**config.mk**
```make
export PLATFORM = ihp-sg13g2
export DESIGN_NAME = serial_add_sched
export DESIGN_NICKNAME = d
export VERILOG_FILES = /design/src/rtl/serial_add_sched.sv
export SDC_FILE = /design/constraint.sdc
export NUM_CORES = 1
export LEC_CHECK = 0
export BUFFER_PORTS_ARGS = -buffer_cell sg13g2_buf_1
export CORE_UTILIZATION = 50
export CTS_BUF_LIST = sg13g2_buf_2
export DETAILED_ROUTE_END_ITERATION = 12
export GPL_ROUTABILITY_DRIVEN = 0
export GPL_TIMING_DRIVEN = 0
export PLACE_DENSITY = 0.8
export SETUP_SLACK_MARGIN = 0.5
export SLEW_MARGIN = 10
export SYNTH_ARGS = -nofsm -noshare
export SYNTH_HDL_FRONTEND = slang
export SYNTH_SLANG_ARGS = --single-unit
```
**constraint.sdc**
```tcl
create_clock -name clk -period 1.2 [get_ports clk]
set_input_delay 0.06 -clock clk [delete_from_list [all_inputs] [get_ports clk]]
set_output_delay 0.06 -clock clk [all_outputs]
set_load 0.01 [all_outputs]
```
**src/rtl/serial_add_sched.sv**
```systemverilog
// Round-robin scheduler for two requesters sharing one bit-serial full-adder slice.
// Operands are added LSB first, one bit per clock, and the result is held until it is consumed.
module serial_add_sched #(
    parameter int WIDTH = 8
) (
    input  logic             clk,
    input  logic             rst,
    input  logic             req0_valid,
    output logic             req0_ready,
    input  logic [WIDTH-1:0] req0_a,
    input  logic [WIDTH-1:0] req0_b,
    input  logic             req1_valid,
    output logic             req1_ready,
    input  logic [WIDTH-1:0] req1_a,
    input  logic [WIDTH-1:0] req1_b,
    output logic             res_valid,
    input  logic             res_ready,
    output logic [WIDTH-1:0] res_sum,
    output logic             res_cout,
    output logic             res_id,
    output logic             busy
);

    localparam int CNT_W = (WIDTH > 1) ? $clog2(WIDTH) : 1;
    localparam logic [CNT_W-1:0] LAST_BIT = CNT_W'(WIDTH - 1);

    typedef enum logic [1:0] {IDLE, RUN, DONE} state_t;

    state_t           state, state_nxt;
    logic [WIDTH-1:0] a_sh, b_sh, sum_sh, sum_nxt;
    logic             carry;
    logic [CNT_W-1:0] cnt;
    logic             id_r, last_grant;
    logic             grant0, grant1, take;
    logic             s_bit, c_bit;

    // Returns {carry_out, sum} of a single-bit full adder.
    function automatic logic [1:0] full_add(input logic a, input logic b, input logic c);
        return {(a & b) | (c & (a ^ b)), a ^ b ^ c};
    endfunction

    always_comb begin
        grant0 = 1'b0;
        grant1 = 1'b0;
        if (req0_valid && req1_valid) begin
            grant0 = last_grant;
            grant1 = ~last_grant;
        end else begin
            grant0 = req0_valid;
            grant1 = req1_valid;
        end
    end

    assign req0_ready = (state == IDLE) & grant0;
    assign req1_ready = (state == IDLE) & grant1;
    assign take       = req0_ready | req1_ready;
    assign busy       = (state != IDLE);

    assign {c_bit, s_bit} = full_add(a_sh[0], b_sh[0], carry);
    // New sum bit enters at the MSB so that after WIDTH shifts bit i sits at position i.
    assign sum_nxt = (sum_sh >> 1) | (WIDTH'(s_bit) << (WIDTH - 1));

    always_comb begin
        state_nxt = state;
        case (state)
            IDLE:    if (take) state_nxt = RUN;
            RUN:     if (cnt == LAST_BIT) state_nxt = DONE;
            DONE:    if (res_ready) state_nxt = IDLE;
            default: state_nxt = IDLE;
        endcase
    end

    always_ff @(posedge clk) begin
        if (rst) begin
            state      <= IDLE;
            a_sh       <= '0;
            b_sh       <= '0;
            sum_sh     <= '0;
            carry      <= 1'b0;
            cnt        <= '0;
            id_r       <= 1'b0;
            last_grant <= 1'b1;
            res_valid  <= 1'b0;
            res_sum    <= '0;
            res_cout   <= 1'b0;
            res_id     <= 1'b0;
        end else begin
            state <= state_nxt;
            case (state)
                IDLE: begin
                    if (take) begin
                        a_sh       <= grant0 ? req0_a : req1_a;
                        b_sh       <= grant0 ? req0_b : req1_b;
                        id_r       <= grant1;
                        last_grant <= grant1;
                        carry      <= 1'b0;
                        cnt        <= '0;
                    end
                end
                RUN: begin
                    a_sh   <= a_sh >> 1;
                    b_sh   <= b_sh >> 1;
                    carry  <= c_bit;
                    sum_sh <= sum_nxt;
                    if (cnt == LAST_BIT) begin
                        res_sum   <= sum_nxt;
                        res_cout  <= c_bit;
                        res_id    <= id_r;
                        res_valid <= 1'b1;
                    end else begin
                        cnt <= cnt + 1'b1;
                    end
                end
                DONE: begin
                    if (res_ready) res_valid <= 1'b0;
                end
                default: ;
            endcase
        end
    end

endmodule
```
==> results of run 1 <==
==> registers in the layout, indices dropped and copies added, names as in the netlist <==
register,cells
b_sh,8
res_cout,1
state,2
a_sh,8
last_grant,1
res_valid,1
id_r,1
sum_sh,7
res_sum,8
cnt,3
carry,1
res_id,1
==> power breakdown <==
group          switching (mW)  total, mW  internal [mW]
clock                   0.321      0.500          0.179
sequential             0.0298       1.98           1.95
combinational           0.190      0.419          0.229
total                   0.540       2.90           2.36
==> kinds of logic after synthesis <==
logic type,share of synthesized area
AND/OR/NAND/NOR,0.211
flip-flops,0.512
AO/OA/AOI/OAI,0.145
other,0.00181
buffers and inverters,0.0514
XOR/XNOR,0.00722
multiplexers,0.0722
==> area by class of cell <==
cell class / count / area [sq um]
multi-input cells: 186 / 1980
clock buffers: 10 / 90.7
repair buffers: 97 / 1160
fillers: 320 / 1790
flip-flops and latches: 42 / 2060
tie cells: 42 / 305
clock inverters: 6 / 32.7
inverters: 9 / 50.8
plain buffers: 14 / 283
==> timing repair <==
item                       CTS  global route
hold endpoints to repair     1             0
pin swaps                   14            24
resized for setup           71            45
setup endpoints to repair   45            45
hold buffers                 1             0
setup buffers               23             9
==> final timing paths <==
check,from,end,depth (start not counted)
setup / recovery,state[1]$_SDFFE_PP0P_,req1_ready,6
hold / removal,req1_b[1],b_sh[1]$_SDFFE_PP0P_,4
setup reg to reg,state[0]$_SDFFE_PP0P_,sum_sh[7]$_SDFFE_PP0P_,9
hold reg to reg,res_sum[1]$_SDFFE_PP0P_,res_sum[1]$_SDFFE_PP0P_,2
==> worst max-delay path: cells and delay by family, from the launching register on <==
kind	cells	cell delay, ns
buffers and inverters	3	0.23
DFF	1	0.21
and+or+nand+nor	2	0.17
AOI/OAI and AO/OA	1	0.13
==> metal layers <==
layer,share of wire,vias up
Metal2,0.55,981
Metal5,0,-
Metal1,-,1141
Metal3,0.38,94
Metal4,0.067,0
==> per-stage QoR <==
step	std cells	setup WS, ns
finish	406	0.155
global route	406	0.0970
CTS	397	0.198
detailed placement	357	-0.324
global placement	343	0.138
floorplan	293	0.317
==> placed cells by master, fill, tap and decap left out, drive strengths merged, types with 2 or more instances in the layout <==
| master | count |
|---|---|
| a21o | 5 |
| a21oi | 21 |
| a221oi | 2 |
| a22oi | 2 |
| and2 | 4 |
| buf | 120 |
| dfrbpq | 42 |
| inv | 15 |
| mux2 | 16 |
| nand2 | 50 |
| nand2b | 5 |
| nand3 | 3 |
| nor2 | 36 |
| nor3 | 4 |
| o21ai | 30 |
| tiehi | 42 |
| xnor2 | 2 |
==> metrics.txt, run 1 <==
TritonCTS clock tree=done; Clock Sinks=42; crit path DAT=roughly 0.99 ns; total power=slightly below 3 mW; Post-DP HPWL=6160 um; row count=23; Hold/Removal Path Class=primary input to register; vias in the first global route=2175; largest net degree at the start of global routing=9; tap cells=0; Routed Metal4 length=approximately 630 um; register bit total from synthesis=42; endpoints failing setup=0; Final #Nets=about 440; WL Metal2=5170 um; pwr/cell area=~490 mW/mm^2; dpl cell area=0.00485 sq mm; Yosys top cell area share=0.512; max-fanout violation count=0; Critical Path End Type=output port; I/O pin count=51; Metal4 usage=0; Area Overhead vs Synth=48.6%; clk buf depth=2; Final Hold Fails=0; status=finished clean; critical path's slowest cell=dfrbpq_2; Max-Cap Viols=0; Syn Area/Cell=about 16 sq um; worst endpoint required time=around 1.1 ns; final core utilization=0.770; worst slew pin tran=~0.26 ns; cts bufs inserted=9; port buffer count=50; slowest stage delay, CP=0.21 ns; RSZ-0062 raised after global routing=yes; Peak VDD IR=between 2000 and 3000 uV; worst-skew pair later-pin latency=about 0.26 ns; fin crit share=0.871; worst hold slack=between 0.07 and 0.08 ns; critical-path cell list=buf_2 -> nor2_2 -> nand2_2 -> a21o_1 -> inv_1 -> buf_2; clk slew on worst S/H paths=approximately 0.08 ns; skew final=roughly 0.014 ns; Final Cell Area=0.00597 sq mm; initial antenna violation count=0; sequential element share of the synthesized area=0.512; Wirelength per Cell=23.1 um; Worst path most repeated cell=buf_2; Yosys warning count=1; htree depth=3; DR WL Metal3=roughly 3600 um; post-route ant nets=0; Metal2 Use GR=0.231; Vias=between 2000 and 2500; Synth cell types=28; cell taking the most area after synthesis=dfrbpq_1; highest clock rate=~960 MHz; initial DRC count=163; total die area=0.0155 sq mm; ANT cells=0; crit path max fanout=3; most numerous cell in the Yosys netlist=nand2_1; core area=0.00776 sq mm; synthesized cell area=roughly 0.0040 sq mm; routed vias/inst=roughly 5.5; min cycle time layout=approximately 1.0 ns; Fin Setup TNS=0 ns; Synth area leaders=dfrbpq_1, nand2_1, mux2_1; die width=around 120 um; starting density of the core=0.518; drt first pass iters=4; Synth Instances=about 250; Post-synth top cells=nand2_1, dfrbpq_1, nor2_1; main flop type after synthesis=dfrbpq_1; type of origin of the critical path=register; Metal3 GRT Util=0.112; LEAKAGE=about 160 nW; share of layout cells above drive strength 1=0.266; CTS Root Cell=buf_2; final slew viol count=0; first-pass GRT wire length=between 10000 and 15000 um; total global-route track usage=0.0817; die boundary height=125 um; most used routing layer=Metal2; slew margin rel.=0.896; Remaining DRCs=0; final WL=9390 um; critical path type=register to output port; global route total overflow=0; r2r setup slk=0.17 ns
Power figures use the tool's default switching activity.
==> run 2, diff against run 1 <==
CTS_BUF_LIST = sg13g2_buf_16   (was sg13g2_buf_2)
SETUP_SLACK_MARGIN = 0.4   (was 0.5)
==> metrics.txt, run 2 (synthesis results as in run 1) <==
status=complete, but fails checks; violated checks=setup timing; clk slew on worst S/H paths=about 0.020 ns; vias in the first global route=2301; Hold/Removal Path Class=primary input to register; total power=just over 4 mW; CTS Root Cell=buf_16; final core utilization=0.856; Critical Path End Type=register; final slew viol count=0; Final Non-Filler Cells=about 430; row count=23; largest net degree at the start of global routing=9; Area Overhead vs Synth=65.2%; worst slew pin tran=roughly 0.24 ns; initial DRC count=211; TritonCTS clock tree=done; endpoints failing setup=1; share of layout cells above drive strength 1=0.276; commonest non-fill, non-tap cell in the layout=buf_1; global route total overflow=0; crit path max fanout=8; cts bufs inserted=9; tap cells=0; total global-route track usage=0.0918; post-route ant nets=0; Largest regs=a_sh (8), b_sh (8), res_sum (8); pwr/cell area=between 600 and 700 mW/mm^2; Clock Sinks=42; LEAKAGE=144 nW; worst hold slack=~0.083 ns; total die area=between 0.015 and 0.02 sq mm; Peak VDD IR=between 8000 and 9000 uV; clk buf depth=2; Remaining DRCs=0; Final Cell Area=about 0.0066 sq mm; I/O pin count=just over 50; skew final=approximately 0.0019 ns; Final Hold Fails=0; Max-Cap Viols=0; RSZ-0062 raised after global routing=yes; Post-DP HPWL=6400 um; min cycle time layout=roughly 1.2 ns; worst-skew pair later-pin latency=~0.16 ns; slew margin rel.=0.904; critical path type=register to register; max-fanout violation count=0; final WL=roughly 13000 um; drt first pass iters=4; commonest cells after routing, fill and taps aside=buf_1, tiehi, dfrbpq_1, o21ai_1, nand2_1; port buffer count=50; Vias=2611; fin worst setup slack=-0.00521 ns; dpl cell area=0.00484 sq mm; dpl cells=357; worst endpoint required time=about 1.2 ns; first-pass GRT wire length=15700 um; hold_buf cts=0; Wirelength per Cell=30.1 um; htree depth=3; Layout fillers=240; ANT cells=0; highest clock rate=just over 800 MHz; fin crit share=1.00; initial antenna violation count=0; die boundary height=around 120 um; type of origin of the critical path=register; area of the multi-input gates=0.00198 sq mm; crit path DAT=between 1 and 1.5 ns; Reg area=roughly 0.0021 sq mm; routed vias/inst=slightly above 6; starting density of the core=0.518; Final #Nets=approximately 460; die width=about 120 um; core area=approximately 0.0078 sq mm
==> run 2: cell count changes in the layout (fill, tap and decap cells not counted), sizes merged <==
cell / previous run / this run
buf: 120 / 143
dlygate4sd3: 1 / 0
==> run 2: critical path, cell delays in order, from the launching register on <==
cell and delay, ns:
dfrbpq_2 0.19, buf_2 0.09, buf_8 0.07, nor3_2 0.05, nor3_2 0.15, buf_2 0.15, buf_8 0.09, buf_1 0.10
o21ai_1 0.09, o21ai_1 0.09
==> run 2: path summary, 6_finish.rpt <==
path / from / to / slack (ns) / cells past startpoint
max reg2reg: state[0]$_SDFFE_PP0P_ / a_sh[3]$_SDFFE_PP0P_ / -0.005 / 9
min reg2reg: res_sum[3]$_SDFFE_PP0P_ / res_sum[3]$_SDFFE_PP0P_ / 0.29 / 2
max: state[0]$_SDFFE_PP0P_ / a_sh[3]$_SDFFE_PP0P_ / -0.005 / 9
min: res_ready / res_valid$_SDFFE_PP0P_ / 0.08 / 2
==> run 2: per-layer routing <==
| metal | track usage | share of wire | wire, um |
|---|---|---|---|
| Metal2 | 0.262 | 0.52 | 6750 |
| Metal5 | 0 | 0.0015 | 19 |
| Metal3 | 0.120 | 0.35 | 4520 |
| Metal4 | 0.00491 | 0.12 | 1600 |
==> run 2: cell type report <==
class                   count  area share
tie cells                  42      0.0459
flip-flops and latches     42       0.310
repair buffers            120       0.226
plain buffers              14      0.0440
clock buffers               9      0.0615
clock inverters             6     0.00492
multi-input cells         186       0.298
inverters                   9     0.00929
==> run 2: per-stage QoR <==
| stage | setup TNS [ns] | worst slack (ns) |
|---|---|---|
| final | -0.00521 | -0.00521 |
| after global routing | -0.371 | -0.0794 |
| after global placement | 0 | 0.144 |
| after CTS | 0 | 0.131 |
| after floorplan | 0 | 0.317 |
| after detailed placement | -4.41 | -0.369 |
==> run 2: power by group <==
group	internal, mW	total, mW	switching (mW)
sequential	1.97	2.01	0.0361
clock	1.10	1.58	0.475
combinational	0.261	0.489	0.229
==> run 2: what timing repair did <==
item,CTS,global route
gates resized for setup,91,44
setup endpoints to repair,43,45
endpoints found under the hold margin,0,0
pin swaps,22,27
setup buffers,33,23
